## config.mk

```make
export PLATFORM = asap7
export DESIGN_NAME = instr_fetch
export DESIGN_NICKNAME = d
export VERILOG_FILES = /design/src/rtl/instr_fetch_pkg.sv /design/src/rtl/instr_fetch_if_id_reg.sv /design/src/rtl/instr_fetch.sv
export SDC_FILE = /design/constraint.sdc
export NUM_CORES = 1
export LEC_CHECK = 0
export ABC_AREA = 1
export BUFFER_PORTS_ARGS = -buffer_cell BUFx2_ASAP7_75t_R
export CORE_UTILIZATION = 58
export CORNER = TC
export CTS_CLUSTER_SIZE = 25
export DETAILED_ROUTE_END_ITERATION = 8
export PLACE_DENSITY_LB_ADDON = 0.2
export SLEW_MARGIN = 10
export SYNTH_ARGS = -nofsm -noshare
export SYNTH_HDL_FRONTEND = slang
export SYNTH_SLANG_ARGS = --single-unit
```

## constraint.sdc

```tcl
# times in ps, capacitances in fF
create_clock -name clk -period 840 [get_ports clk]
set_input_delay 168 -clock clk [delete_from_list [all_inputs] [get_ports clk]]
set_output_delay 168 -clock clk [all_outputs]
set_load 5 [all_outputs]
```

## src/rtl/instr_fetch_pkg.sv

```systemverilog
// Shared definitions for the instruction fetch stage: state encodings,
// instruction width and the default memory timeout.
package instr_fetch_pkg;
  localparam int INSTR_W     = 32;
  localparam int DEF_TIMEOUT = 16;

  typedef enum logic [2:0] {
    S_IDLE  = 3'd0,
    S_WAIT  = 3'd1,
    S_HOLD  = 3'd2,
    S_DRAIN = 3'd3,
    S_ERR   = 3'd4
  } fetch_state_t;
endpackage

```

## src/rtl/instr_fetch_if_id_reg.sv

```systemverilog
// IF/ID pipeline register: loads a fetched word, holds while decode stalls,
// empties on flush or when decode consumes it.
module if_id_reg
  import instr_fetch_pkg::*;
(
  input  logic               clk,
  input  logic               rst,
  input  logic               i_load,
  input  logic               i_stall,
  input  logic               i_flush,
  input  logic [INSTR_W-1:0] i_instr,
  input  logic [INSTR_W-1:0] i_pc,
  output logic               o_valid,
  output logic [INSTR_W-1:0] o_instr,
  output logic [INSTR_W-1:0] o_pc
);
  logic               r_valid;
  logic [INSTR_W-1:0] r_instr;
  logic [INSTR_W-1:0] r_pc;

  always_ff @(posedge clk or posedge rst) begin
    if (rst) begin
      r_valid <= 1'b0;
      r_instr <= '0;
      r_pc    <= '0;
    end else if (i_flush) begin
      r_valid <= 1'b0;
    end else if (i_load) begin
      r_valid <= 1'b1;
      r_instr <= i_instr;
      r_pc    <= i_pc;
    end else if (!i_stall) begin
      r_valid <= 1'b0;
    end
  end

  assign o_valid = r_valid;
  assign o_instr = r_instr;
  assign o_pc    = r_pc;
endmodule

```

## src/rtl/instr_fetch.sv

```systemverilog
// Instruction fetch stage: single-outstanding memory request, hold buffer for
// decode back-pressure, flush drain, misalignment and timeout fault capture.
module instr_fetch
  import instr_fetch_pkg::*;
#(
  parameter int TIMEOUT = DEF_TIMEOUT
) (
  input  logic               clk,
  input  logic               rst,
  input  logic [INSTR_W-1:0] i_pc,
  output logic               o_pc_advance,
  output logic               o_imem_req,
  output logic [INSTR_W-1:0] o_imem_addr,
  input  logic [INSTR_W-1:0] i_imem_data,
  input  logic               i_imem_ready,
  input  logic               i_id_stall,
  input  logic               i_flush,
  output logic               o_if_valid,
  output logic [INSTR_W-1:0] o_if_instr,
  output logic [INSTR_W-1:0] o_if_pc,
  output logic               o_fetch_err,
  output logic [INSTR_W-1:0] o_err_pc
);
  localparam int CNT_W = $clog2(TIMEOUT + 1);
  localparam logic [CNT_W-1:0] TO_VAL = CNT_W'(TIMEOUT);

  fetch_state_t       r_state, w_state_n;
  logic               r_req, w_req_n;
  logic [INSTR_W-1:0] r_addr, w_addr_n;
  logic               r_adv, w_adv_n;
  logic               r_err, w_err_n;
  logic [INSTR_W-1:0] r_err_pc, w_err_pc_n;
  logic [INSTR_W-1:0] r_buf_instr, w_buf_instr_n;
  logic [INSTR_W-1:0] r_buf_pc, w_buf_pc_n;
  logic [CNT_W-1:0]   r_cnt, w_cnt_n;
  logic [CNT_W-1:0]   w_cnt_inc;
  logic               w_load;
  logic [INSTR_W-1:0] w_load_instr;
  logic [INSTR_W-1:0] w_load_pc;
  logic               w_space;
  logic               w_if_valid;

  assign w_space   = !w_if_valid || !i_id_stall;
  assign w_cnt_inc = r_cnt + 1'b1;

  always_ff @(posedge clk or posedge rst) begin
    if (rst) begin
      r_state     <= S_IDLE;
      r_req       <= 1'b0;
      r_addr      <= '0;
      r_adv       <= 1'b0;
      r_err       <= 1'b0;
      r_err_pc    <= '0;
      r_buf_instr <= '0;
      r_buf_pc    <= '0;
      r_cnt       <= '0;
    end else begin
      r_state     <= w_state_n;
      r_req       <= w_req_n;
      r_addr      <= w_addr_n;
      r_adv       <= w_adv_n;
      r_err       <= w_err_n;
      r_err_pc    <= w_err_pc_n;
      r_buf_instr <= w_buf_instr_n;
      r_buf_pc    <= w_buf_pc_n;
      r_cnt       <= w_cnt_n;
    end
  end

  always_comb begin
    w_state_n     = r_state;
    w_req_n       = r_req;
    w_addr_n      = r_addr;
    w_adv_n       = 1'b0;
    w_err_n       = r_err;
    w_err_pc_n    = r_err_pc;
    w_buf_instr_n = r_buf_instr;
    w_buf_pc_n    = r_buf_pc;
    w_cnt_n       = r_cnt;
    w_load        = 1'b0;
    w_load_instr  = i_imem_data;
    w_load_pc     = r_addr;
    case (r_state)
      S_IDLE: begin
        if (!i_flush) begin
          if (i_pc[1:0] != 2'b00) begin
            w_err_n    = 1'b1;
            w_err_pc_n = i_pc;
            w_state_n  = S_ERR;
          end else begin
            w_addr_n  = i_pc;
            w_req_n   = 1'b1;
            w_cnt_n   = '0;
            w_state_n = S_WAIT;
          end
        end
      end
      S_WAIT: begin
        if (i_imem_ready) begin
          w_req_n = 1'b0;
          if (i_flush) begin
            w_state_n = S_IDLE;
          end else if (w_space) begin
            w_load    = 1'b1;
            w_adv_n   = 1'b1;
            w_state_n = S_IDLE;
          end else begin
            w_buf_instr_n = i_imem_data;
            w_buf_pc_n    = r_addr;
            w_state_n     = S_HOLD;
          end
        end else if (w_cnt_inc == TO_VAL) begin
          // A fault outranks a concurrent flush: the address is still reported.
          w_req_n    = 1'b0;
          w_err_n    = 1'b1;
          w_err_pc_n = r_addr;
          w_state_n  = S_ERR;
        end else begin
          w_cnt_n = w_cnt_inc;
          if (i_flush) w_state_n = S_DRAIN;
        end
      end
      S_DRAIN: begin
        if (i_imem_ready) begin
          w_req_n   = 1'b0;
          w_state_n = S_IDLE;
        end else if (w_cnt_inc == TO_VAL) begin
          w_req_n    = 1'b0;
          w_err_n    = 1'b1;
          w_err_pc_n = r_addr;
          w_state_n  = S_ERR;
        end else begin
          w_cnt_n = w_cnt_inc;
        end
      end
      S_HOLD: begin
        if (i_flush) begin
          w_state_n = S_IDLE;
        end else if (w_space) begin
          w_load       = 1'b1;
          w_load_instr = r_buf_instr;
          w_load_pc    = r_buf_pc;
          w_adv_n      = 1'b1;
          w_state_n    = S_IDLE;
        end
      end
      S_ERR: begin
        w_req_n = 1'b0;
      end
      default: begin
        w_state_n = S_IDLE;
        w_req_n   = 1'b0;
      end
    endcase
  end

  if_id_reg u_if_id (
    .clk     (clk),
    .rst     (rst),
    .i_load  (w_load),
    .i_stall (i_id_stall),
    .i_flush (i_flush),
    .i_instr (w_load_instr),
    .i_pc    (w_load_pc),
    .o_valid (w_if_valid),
    .o_instr (o_if_instr),
    .o_pc    (o_if_pc)
  );

  assign o_if_valid   = w_if_valid;
  assign o_pc_advance = r_adv;
  assign o_imem_req   = r_req;
  assign o_imem_addr  = r_addr;
  assign o_fetch_err  = r_err;
  assign o_err_pc     = r_err_pc;
endmodule

```

# [After elaboration in Yosys (flattened, before gate mapping)]
# Cells that the tools add are included.
[op_classes] n_reduce_logical=14 div_mod_pow=0 n_lt_le_gt_ge=0 addsub=1 n_bitwise=4 muxes=43 eq_ne=16 n_shift=0 multipliers=0
[ops] cell="$mux W32" n=8
[ops] cell="$pmux W32 S2" n=1
[ops] cell="$mux W3" n=9
[ops] cell="$mux W5" n=4
[ops] cell="$pmux W3 S5" n=1
[ops] cell="$reduce_and A5 Y1" n=3
[ops] cell="$mux W1" n=14
[ops] cell="$ne A2 B2 Y1 const B" n=5
[ops] cell="$pmux W5 S2" n=1
[ops] cell="$eq A3 B2 Y1 const B" n=2
[ops] cell="$ne A3 B1 Y1 const B" n=2
[ops] cell="$ne A3 B3 Y1 const B" n=2
[ops] cell="$reduce_and A3 Y1" n=2
[ops] cell="$add A5 B1 Y5 const B" n=1
[ops] cell="$eq A5 B5 Y1 const B" n=1
[ops] cell="$mux W2" n=2
[ops] cell="$ne A4 B4 Y1 const B" n=1
[ops] cell="$not A1 Y1" n=4
[ops] cell="$pmux W1 S2" n=2
[ops] cell="$reduce_and A4 Y1" n=1
[ops] cell="$reduce_bool A2 Y1" n=2
[ops] cell="$eq A3 B1 Y1 const B" n=1
[ops] cell="$eq A3 B3 Y1 const B" n=1
[ops] cell="$logic_not A3 Y1" n=1
[ops] cell="6 further kinds" n=7
[word_totals] ff_bits=204 mem_count=0 romBits=0 latch_bits=0 mem_bits_rw=0

# [Longest topological paths before layout]
# Gate-level depths: netlist of the first run.
[depth] depth_word=8 depth_mapped=9 depth_no_buf=8

# [Modules after synthesis]
# Synthesis of the first run repeated with hierarchy kept, for this count alone.
[unflattened] hier_cells=1296 hier_area_um2=181.317
[by_module_without_submodules] mod="instr_fetch" cells_per_inst=940 area_each_um2=122.662 n_inst=1 seq_area_each_um2=52.692
[by_module_without_submodules] mod="if_id_reg" cells_per_inst=356 area_each_um2=58.655 n_inst=1 seq_area_each_um2=24.640

# [Worst setup path after synthesis of the first run]
# No wires, ideal clock.
[synth_path] path_type="input-to-reg" from="input port i_id_stall" to="register u_if_id.r_instr[4], in the netlist u_if_id.o_instr[4]" required_ps=814.8 setup_slack_ps=483.6 setup_ps=25.2 arrival_time_ps=331.2 stages=8 path_buffers=2 path_cell_list="INVx1 -> NOR2x1 -> BUFx2 -> BUFx2 -> NOR2x1 -> AO21x1 -> AOI21x1 -> AOI21x1"
[synth_between] elab_chain_cells=7 word_cells_on_any_way=9
[synth_lines] element="start: declaration" line_no="instr_fetch.sv:16" rtl="input logic i_id_stall,"
[synth_lines] element="$logic_not A1 Y1 *"
[synth_lines] element="$logic_or A1 B1 Y1 *" line_no="instr_fetch.sv:43" rtl="assign w_space = !w_if_valid || !i_id_stall;"
[synth_lines] element="$mux W1" line_no="instr_fetch.sv:103, instr_fetch.sv:139"
[synth_lines] element="$mux W1" line_no="instr_fetch.sv:101" rtl="if (i_flush) begin"
[synth_lines] element="$mux W1" line_no="instr_fetch.sv:99" rtl="if (i_imem_ready) begin"
[synth_lines] element="$pmux W1 S2" line_no="instr_fetch.sv:83" rtl="case (r_state)"
[synth_lines] element="$reduce_and A2 Y1 (no line)"
[synth_lines] element="end signal: assignment" line_no="instr_fetch_if_id_reg.sv:30" rtl="r_instr <= i_instr;"
[synth_lines] element="end: declaration" line_no="instr_fetch_if_id_reg.sv:18" rtl="logic [INSTR_W-1:0] r_instr;"
# Mark *: on every way between the ends. The rest lies on a longest branch, timed or not.
# A chain may end at the register's enable or synchronous reset.

# [Worst setup path in the final report of the first run]
[layout_path] from="register r_state[2]" to="register u_if_id.r_pc[11], in the netlist u_if_id.o_pc[11]"
[layout_between] elab_chain_cells=3 word_cells_on_any_way=5
[layout_lines] element="start: declaration" line_no="instr_fetch.sv:27" rtl="fetch_state_t r_state, w_state_n;"
[layout_lines] element="start signal: assignment" line_no="instr_fetch.sv:58" rtl="r_state <= w_state_n;"
[layout_lines] element="$eq A3 B2 Y1 or $eq A3 B1 Y1 (tied branches)" line_no="instr_fetch.sv:83"
[layout_lines] element="$pmux W1 S2" line_no="instr_fetch.sv:83"
[layout_lines] element="$reduce_and A2 Y1 (no line)"
[layout_lines] element="end signal: assignment" line_no="instr_fetch_if_id_reg.sv:31" rtl="r_pc <= i_pc;"
[layout_lines] element="end: declaration" line_no="instr_fetch_if_id_reg.sv:19" rtl="logic [INSTR_W-1:0] r_pc;"
# Several ways; a longest one is shown, not always the timed one.

==> results of run 1 <==
-- how the worst min path moves through the flow --
stage / cells after the start / end / slack, ps
CTS: 1 / o_fetch_err / 57
global route: 1 / o_fetch_err / 58
finish: 1 / o_fetch_err / 58
global placement: 1 / o_fetch_err / 56
floorplan: 1 / o_fetch_err / 54
detailed placement: 1 / o_fetch_err / 57
-- final cells by class --
type	count	area, um2
flip-flops and latches	204	77.3
clock inverters	1	0.0729
fillers	1629	87.8
multi-input cells	779	77.2
tie cells	204	8.92
well taps	124	3.62
repair buffers	213	16.8
clock buffers	42	6.17
inverters	153	6.84
-- cell usage in the layout (no fill, tap or decap), types with 2 or more instances in the layout --
cell type	synthesis	final
NOR2x2	4	4
BUFx3	29	4
INVx2	2	3
BUFx2	44	210
AND3x1	4	4
INVx3	2	3
OAI21x1	85	85
NOR2x1	236	236
BUFx6f	6	7
AO21x1	190	190
INVx1	149	147
NAND2x1	21	21
NAND3x1	2	2
NAND2x2	3	3
TIEHIx1	1	204
BUFx10	0	2
BUFx8	0	27
AOI21x1	194	194
AND2x2	35	35
DFFASRHQNx1	204	204
BUFx4	0	3
BUFx24	0	2
OA21x2	2	2
-- cells by family after synthesis --
family                 synth area share [%]
flip-flops                             45.8
AND/OR/NAND/NOR                        16.4
AO/OA/AOI/OAI                          29.3
other                                0.0259
buffers and inverters                  8.42
-- report_power, final --
group	switching (uW)	internal, uW
Sequential	99.4	500
Combinational	671	384
Clock	101	136
Total	871	1020
-- cell usage after synthesis, drive strengths merged --
master | count | area, um2
INV | 153 | 6.78
AND3 | 4 | 0.350
BUF | 86 | 7.44
AND2 | 35 | 3.06
DFFASRHQN | 204 | 77.3
OAI21 | 85 | 9.91
AO21 | 191 | 16.7
OA21 | 2 | 0.204
NOR3 | 1 | 0.160
NAND3 | 3 | 0.612
NOR2 | 240 | 21.2
NAND2 | 24 | 2.27
AOI21 | 194 | 22.6
TIEHI | 1 | 0.0437
-- per-stage QoR --
step | setup WS, ps | total power (uW) | utilization, %
detailed placement | 348 | 1660 | 66.7
CTS | 419 | 1900 | 68.9
finish | 417 | 1890 | 69.2
global placement | 354 | 1650 | 66.7
global route | 399 | 1960 | 69.2
floorplan | 113 | 1490 | -
-- sequential cells by signal, indices dropped and copies added (netlist names), 3 cells and up --
name / flops
r_state: 3
o_err_pc: 32
r_buf_pc: 32
r_buf_instr: 32
r_cnt: 5
o_imem_addr: 32
u_if_id.o_instr: 32
u_if_id.o_pc: 32
-- layer usage --
layer	wire, um	part of all wire (%)	track usage [%]
M7	0	0	0
M6	5	0.15	0
M5	130	3.9	2.55
M4	359	11	3.03
M3	1670	50	22.9
M2	1190	36	26.5
==> results.md, run 1 <==
- Startpoint types: flip-flop
- CTS tree: built
- Initial DRC count: 206
- Layout Cells excl Fill: 1720
- Worst path bufs/invs: 2
- Initial Utilization: 59.3%
- DRT antenna net count: 0
- Crit path from: r_state[2]
- Total Nets Final: 1649
- Share of cells above drive strength 1: 19.3%
- Via density: 6.82
- Fmax: 2370 MHz
- Total wire length: 3.36 mm
- IO Port Bufs: 200
- Unique masters post-synth: 23
- Reg2Reg Setup Slack: 417 ps
- First-pass GRT wire length: 5.41 mm
- Routed len/inst: 1.95 um
- R2R Path End: u_if_id.o_pc[11]
- CP Depth: 7
- Final max-slew violation count: 0
- Final period util: 50.3%
- Post-CTS Setup Bufs: 0
- Synthesized area: 169 um2
- All-Layer GR Usage: 11.2%
- Synth Instances: 1223
- Worst Path Required: 914 ps
- Post-Syn Area per Cell: 0.138 um2
- Critical-path maximum fanout: 37
- Die Ht: 19.1 um
- Grt total ovfl: 0
- Post-DP HPWL: 2.21 mm
- Post-CTS sizing: 0
- Power per standard cell area: 9600 nW/um2
- Hold Crit Start: o_fetch_err
- Total iterations of the first detailed-routing run: 4
- Inst Count DP: 1675
- Synth warn: 1
- CP Cell Sequence: NAND2x2, NOR2x2, INVx3, NAND2x1, AND2x2, BUFx6f, AOI21x1
- Core Rows: 62
- CTS Sinks: 204
- Minimum clock period: 423 ps
- Setup TNS: 0 ps
- HP Class: reg2reg
- RR Startpoint: r_state[2]
- Full die area: 363 um2
- Status: completed
- Largest net degree at the start of global routing: 137
- Crit path largest cell delay: 85 ps
- Final hold vios: 0
- Register clock-pin slew on the reported worst setup and hold paths: 16 ps
- Die width: 19.1 um
- Fin Hold WS: 57.9 ps
- CTS Root Cell: BUFx4
- Maximum clock path buffer count: 3
- Placer congestion estimate: 0.539
- Relative slew slack: 16.9%
- Leak: 0.119 uW
- Number of remaining DRC errors: 0
- Seq cells post-synth: 204
- Finished Cell Area: 197 um2
- CP top delay family: simple AND/OR/NAND/NOR gates
- Post-DP Area: 190 um2
- Worst slew pin tran: 266 ps
- Clock skew: 6.68 ps
- Number of global-route vias before repair: 10851
- Skew-Pair Late Insertion Delay: 97 ps
- Critical Path End: u_if_id.o_pc[11]
- Seq/Total Area, Yosys: 45.8%
- Crit. End Element: flip-flop
- FF-to-FF path depth: 7
- Area of the core: 285 um2
- Crit path DAT: 496 ps
- Vias: 11731
- Hold_buf cts: 0
- Crit path kind: reg2reg
- H-tree depth: 1
- Max_cap viols: 0
- Final Setup Violations: 0
- Number of diodes: 0
- Unrepaired setup endpoints after global routing: false
- Maximum vdd drop: 4010 uV
- Layout area overhead: 16.7%
- CP max-delay cell: AND2x2
- CTS buffer count: 25
- I/O pin count: 201
No activity file was read; power rests on OpenSTA's default activity.
==> run 2, diff against run 1 <==
ABC_AREA = 0   (was 1)
CORE_UTILIZATION = 51   (was 58)
clock period = 380 ps   (was 840 ps; I/O delays follow)
==> run 2 against run 1 <==
Effect of this change:
- global-route usage is 1.1 points lower
- clock skew shrank 0.61 ps
- wire length is 8.7% lower
- power grew 69%
- register-to-register slack worse by 390 ps
- first-iteration DRC count down 2.9%
==> results.md, run 2 <==
- Status: completed
- Synthesized area: 145 um2
- Post-CTS Setup Bufs: 0
- Sw Ratio: 40.9%
- Die width: 18.9 um
- Area of the core: 281 um2
- Relative slew slack: 43.2%
- Pre-CTS setup slack: 33.0 ps
- Post-synth ARST share: 100%
- CTS Root Cell: BUFx4
- Final worst-path setup slack: 29.3 ps
- Total wire length: 3.06 mm
- Initial DRC count: 200
- First-pass GRT wire length: 4.81 mm
- Clock skew: 6.07 ps
- Post-synthesis adder-cell area fraction: 0%
- Unique masters post-synth: 30
- CP max-delay cell: DFFASRHQNx1
- Leak: 0.128 uW
- Final hold vios: 0
- Layout area overhead: 23.4%
- Most numerous cell in the Yosys netlist: DFFASRHQNx1
- Crit path largest cell delay: 73 ps
- CTS tree: built
- CTS Sinks: 204
- Initial Utilization: 51.6%
- Post-CTS sizing: 0
- Clock network power share: 16.3%
- Grt total ovfl: 0
- Commonest cells after routing, fill and taps aside: BUFx2, DFFASRHQNx1, TIEHIx1
- Final period util: 92.3%
- Final max-slew violation count: 0
- Full die area: 356 um2
- Post-DP Area: 170 um2
- IO Port Bufs: 200
- Most used cell, CP: OR3x1
- Synth warn: 1
- Simple-gate share of the synthesized area: 15.3%
- Post-Syn Area per Cell: 0.145 um2
- Register clock-pin slew on the reported worst setup and hold paths: 16 ps
- Maximum vdd drop: 5880 uV
- Unrepaired setup endpoints after global routing: false
- Placer congestion estimate: 0.556
- Net load switching power: 1300 uW
- Number of global-route vias before repair: 9425
- Worst slew pin tran: 182 ps
- Via density: 6.65
- CP top delay family: simple AND/OR/NAND/NOR gates
- Worst Path Required: 455 ps
- Largest net degree at the start of global routing: 67
- Largest family of logic cells by synthesized area: compound AO/OA/AOI/OAI gates
- Worst path bufs/invs: 1
- Internal: 1890 uW
- Post-synth top cells: DFFASRHQNx1, INVx1, NAND2x1, OA21x2, OA211x2
- Number of remaining DRC errors: 0
- Maximum clock path buffer count: 3
- Setup TNS: 0 ps
- Critical-path maximum fanout: 66
- Top cell type's share of synthesized area: 53.3%
- Number of diodes: 0
- Final Setup Violations: 0
- Combinational share of power: 47.9%
- Die Ht: 18.9 um
- H-tree depth: 1
- Core Rows: 62
- Routed len/inst: 1.95 um
- Reg area: 77.3 um2
- Xor/xnor share of the synthesized area: 0%
- Total iterations of the first detailed-routing run: 4
- Crit. End Element: flip-flop
- Seq pwr share: 35.8%
- Seq/Total Area, Yosys: 53.3%
- CP Cell Sequence: OR3x1, OR3x1, OA33x2, BUFx6f, NAND2x1, OA21x2
- Max_cap viols: 0
- CTS buffer count: 25
- Commonest non-fill, non-tap cell in the layout: BUFx2
- Fmax: 2850 MHz
- Area contributors post-synth: DFFASRHQNx1, NAND2x1, OA21x2
- Cell taking the most area after synthesis: DFFASRHQNx1
- All-Layer GR Usage: 10.1%
- Share of cells above drive strength 1: 36.9%
- Compound-Gate Fraction of Synth Area: 22.3%
- DRT antenna net count: 0
- Startpoint types: flip-flop
- Multi-input combinational cell area: 54.6 um2
- Power per standard cell area: 17800 nW/um2
- Fill cell count: 1532
- Post-DP HPWL: 2.04 mm
- Seq cells post-synth: 204
- Post-synth top flop: DFFASRHQNx1
- Total Nets Final: 1506
- Finished Cell Area: 179 um2
- I/O pin count: 201
- Skew-Pair Late Insertion Delay: 96 ps
- Vias: 10466
- Minimum clock period: 351 ps
- Crit path kind: reg2reg
- HP Class: in2reg
- Crit path DAT: 426 ps
- Synth Instances: 1004
==> run 2: cell count changes after synthesis, moves of 65 or more <==
cell and change:
AOI21x1 -161, NAND2x1 +143, OAI21x1 -80, OA211x2 +65, AO21x1 -136, NOR2x1 -201
OA21x2 +130
==> run 2: power by group through the flow <==
stage | combinational, uW | clock, uW | sequential [uW]
floorplan | 1240 | 0 | 1130
global placement | 1510 | 0 | 1150
detailed placement | 1520 | 0 | 1160
CTS | 1530 | 523 | 1140
global route | 1600 | 546 | 1160
finish | 1530 | 519 | 1140
==> run 2: kinds of logic after synthesis <==
kind of cell / after synthesis
other: 1
AND/OR/NAND/NOR: 251
flip-flops: 204
AO/OA/AOI/OAI: 307
buffers and inverters: 241
==> run 2: final timing paths <==
path | start | endpoint | slack [ps] | depth (start not counted)
worst max-delay path | r_cnt[1] | o_err_pc[21] | 29 | 6
worst min-delay path | i_pc[18] | o_imem_addr[18] | 6 | 2
worst max register to register | r_cnt[1] | o_err_pc[21] | 29 | 6
worst min register to register | u_if_id.o_instr[20] | u_if_id.o_instr[20] | 57 | 1
max in group asynchronous | rst | o_err_pc[8] | 239 | 4
min in group asynchronous | rst | r_buf_pc[21] | 8 | 3
==> run 2: cell type report <==
class	instances	area share (%)
flip-flops and latches	204	43.2
multi-input cells	558	30.5
repair buffers	270	11.6
tie cells	204	4.98
inverters	174	4.31
clock buffers	40	3.39
well taps	124	2.02
clock inverters	1	0.0407
==> run 2: timing repair <==
action                                  CTS  global route
hold endpoints to repair                  9            46
hold buffers                              1            46
endpoints found under the setup margin    0             0
==> run 2: per-layer routing <==
layer	vias up	global-route usage (%)	routed length, um	part of all wire, %
M7	-	0	0	0
M6	0	0	0	0
M5	0	2.86	123	4.0
M4	145	2.71	310	10
M3	665	20.1	1490	49
M2	5779	24.3	1140	37
M1	3877	-	-	-
==> run 2: stage by stage <==
stage                     hold slack [ps]  cells  total power (uW)  utilization (%)
after floorplan                      53.5   1207              2370                -
after global placement               56.2   1487              2670             60.3
after detailed placement             55.9   1487              2680             60.3
after CTS                           0.285   1529              3190             62.5
after global routing               0.0947   1575              3300             63.7
final                                5.58   1575              3190             63.7
==> run 2: worst reg2reg max path, delay by kind of cell (launching register included) <==
| kind | cells | stage delay (ps) |
|---|---|---|
| compound gates | 2 | 69 |
| buf+inv | 1 | 39 |
| flops | 1 | 72 |
| simple gates | 3 | 151 |
==> run 3, diff against run 2 <==
CELL_PAD_IN_SITES_DETAIL_PLACEMENT = 0   (was unset)
CELL_PAD_IN_SITES_GLOBAL_PLACEMENT = 1   (was unset)
CORE_MARGIN = 1   (was unset)
CORE_UTILIZATION = 41   (was 51)
CTS_CLUSTER_DIAMETER = 25   (was unset)
==> run 3 against run 2 <==
Effect of this change:
- clock-buffer cell count is 27 lower
- sequential power barely moved
- final area decreased by 3.0%
- global-route usage shrank 1.5 points
- flip-flop and latch count stayed put
- sequential share of layout area grew 1.3 points
- critical endpoint is now o_err_pc[20]
==> results.md, run 3 (synthesized netlist as in run 2, its figures left out) <==
- Status: completed
- Die Ht: 20.8 um
- Reg2Reg Setup Slack: 36 ps
- Reg area: 77.3 um2
- Full die area: 433 um2
- CTS buffer count: 12
- I/O pin count: 201
- Layout Cells excl Fill: 1529
- Largest net degree at the start of global routing: 84
- Core Rows: 69
- Total wire length: 3.18 mm
- Fmax: 2910 MHz
- Total Nets Final: 1460
- Register clock-pin slew on the reported worst setup and hold paths: 27 ps
- CTS Sinks: 204
- Final hold vios: 0
- Crit path DAT: 415 ps
- Number of global-route vias before repair: 9109
- Total iterations of the first detailed-routing run: 4
- Initial Utilization: 41.6%
- Final Setup Violations: 0
- Clock skew: 8.80 ps
- Critical-path maximum fanout: 30
- Crit. End Element: flip-flop
- IO Port Bufs: 200
- Skew-Pair Late Insertion Delay: 89 ps
- DRT antenna net count: 0
- Number of remaining DRC errors: 0
- Via density: 6.65
- Relative slew slack: 45.1%
- Unrepaired setup endpoints after global routing: false
- Commonest cells after routing, fill and taps aside: BUFx2, DFFASRHQNx1, TIEHIx1
- Startpoint types: flip-flop
- Minimum clock period: 344 ps
- Grt total ovfl: 0
- CTS Root Cell: BUFx4
- Routed len/inst: 2.08 um
- Pre-CTS setup slack: 37.2 ps
- Die width: 20.8 um
- Crit path kind: reg2reg
- Max_cap viols: 0
- Commonest non-fill, non-tap cell in the layout: BUFx2
- Power per standard cell area: 17100 nW/um2
- First-pass GRT wire length: 4.87 mm
- Maximum vdd drop: 4710 uV
- Area of the core: 349 um2
- Post-DP HPWL: 2.14 mm
- CTS tree: built
- Final worst-path setup slack: 36.5 ps
- Worst slew pin tran: 176 ps
- Maximum clock path buffer count: 3
- Number of diodes: 0
- Placer congestion estimate: 0.564
- HP Class: in2async
- Final period util: 90.4%
- Fill cell count: 1900
- All-Layer GR Usage: 8.65%
- Leak: 0.122 uW
- Layout area overhead: 19.6%
- Multi-input combinational cell area: 54.6 um2
- Worst Path Required: 452 ps
- Vias: 10173
- Inst Count DP: 1501
- Share of cells above drive strength 1: 34.1%
- Setup TNS: 0 ps
- Final max-slew violation count: 0
- H-tree depth: 1
- Initial DRC count: 281
[run 3: cell types whose count changed in the layout (fill, tap and decap cells not counted), sizes merged]
cell | previous run | this run
BUF | 310 | 250
CKINVDC | 0 | 1
INV | 175 | 174
[run 3: power breakdown]
group	switching, uW	internal (uW)	total, uW	leakage [uW]
clock network	198	110	309	0.00316
logic	893	635	1530	0.0816
registers	189	944	1130	0.0369
[run 3: timing repair]
item,CTS,global route
resized for setup,0,0
setup buffers,0,0
setup endpoints to repair,0,0
hold buffers,0,14
endpoints found under the hold margin,0,14
[run 3: layout make-up]
cell class                 count  share of cell area, %
multi-input combinational    558                   31.4
inverter                     174                   4.44
sequential                   204                   44.5
clock buffer                  13                   1.18
tie                          204                   5.14
timing repair buffer         237                   10.7
tap                          138                   2.32
clock inverter                 1                  0.252
[run 3: routing by layer]
layer	share of wire (%)	vias to the layer above	wire, um	track usage, %
M1	-	3771	-	-
M6	0	0	0	0
M5	3.6	0	116	2.14
M7	0	-	0	0
M3	48	538	1530	17.4
M2	39	5741	1250	20.7
M4	9.0	123	287	2.23
[run 3: worst paths after layout]
kind | depth (start not counted) | endpoint | from
worst min-delay path | 2 | u_if_id.o_pc[20] | rst
worst min register to register | 1 | r_cnt[4] | r_cnt[4]
min in group clk | 2 | r_buf_instr[16] | i_imem_data[16]
max in group asynchronous | 3 | o_imem_addr[20] | rst
worst max-delay path | 6 | o_err_pc[20] | r_cnt[1]
worst max register to register | 6 | o_err_pc[20] | r_cnt[1]
[run 3: worst max-delay path, stage by stage (launching register included)]
cell	delay, ps
DFFASRHQNx1	76
OR3x1	46
OR3x1	46
OA33x2	60
BUFx6f	35
NAND2x1	22
OA21x2	24
[run 3: per-stage QoR]
stage / hold slack [ps] / utilization [%] / total power, uW / cell area (um2)
2_1_floorplan: 53.5 / - / 2370 / 154
3_3_place_gp: 56.2 / 48.7 / 2680 / 170
3_5_place_dp: 56.4 / 48.7 / 2690 / 170
4_1_cts: 1.49 / 49.5 / 2990 / 173
5_1_grt: -4.34 / 49.7 / 3080 / 174
6_report: 3.64 / 49.7 / 2970 / 174
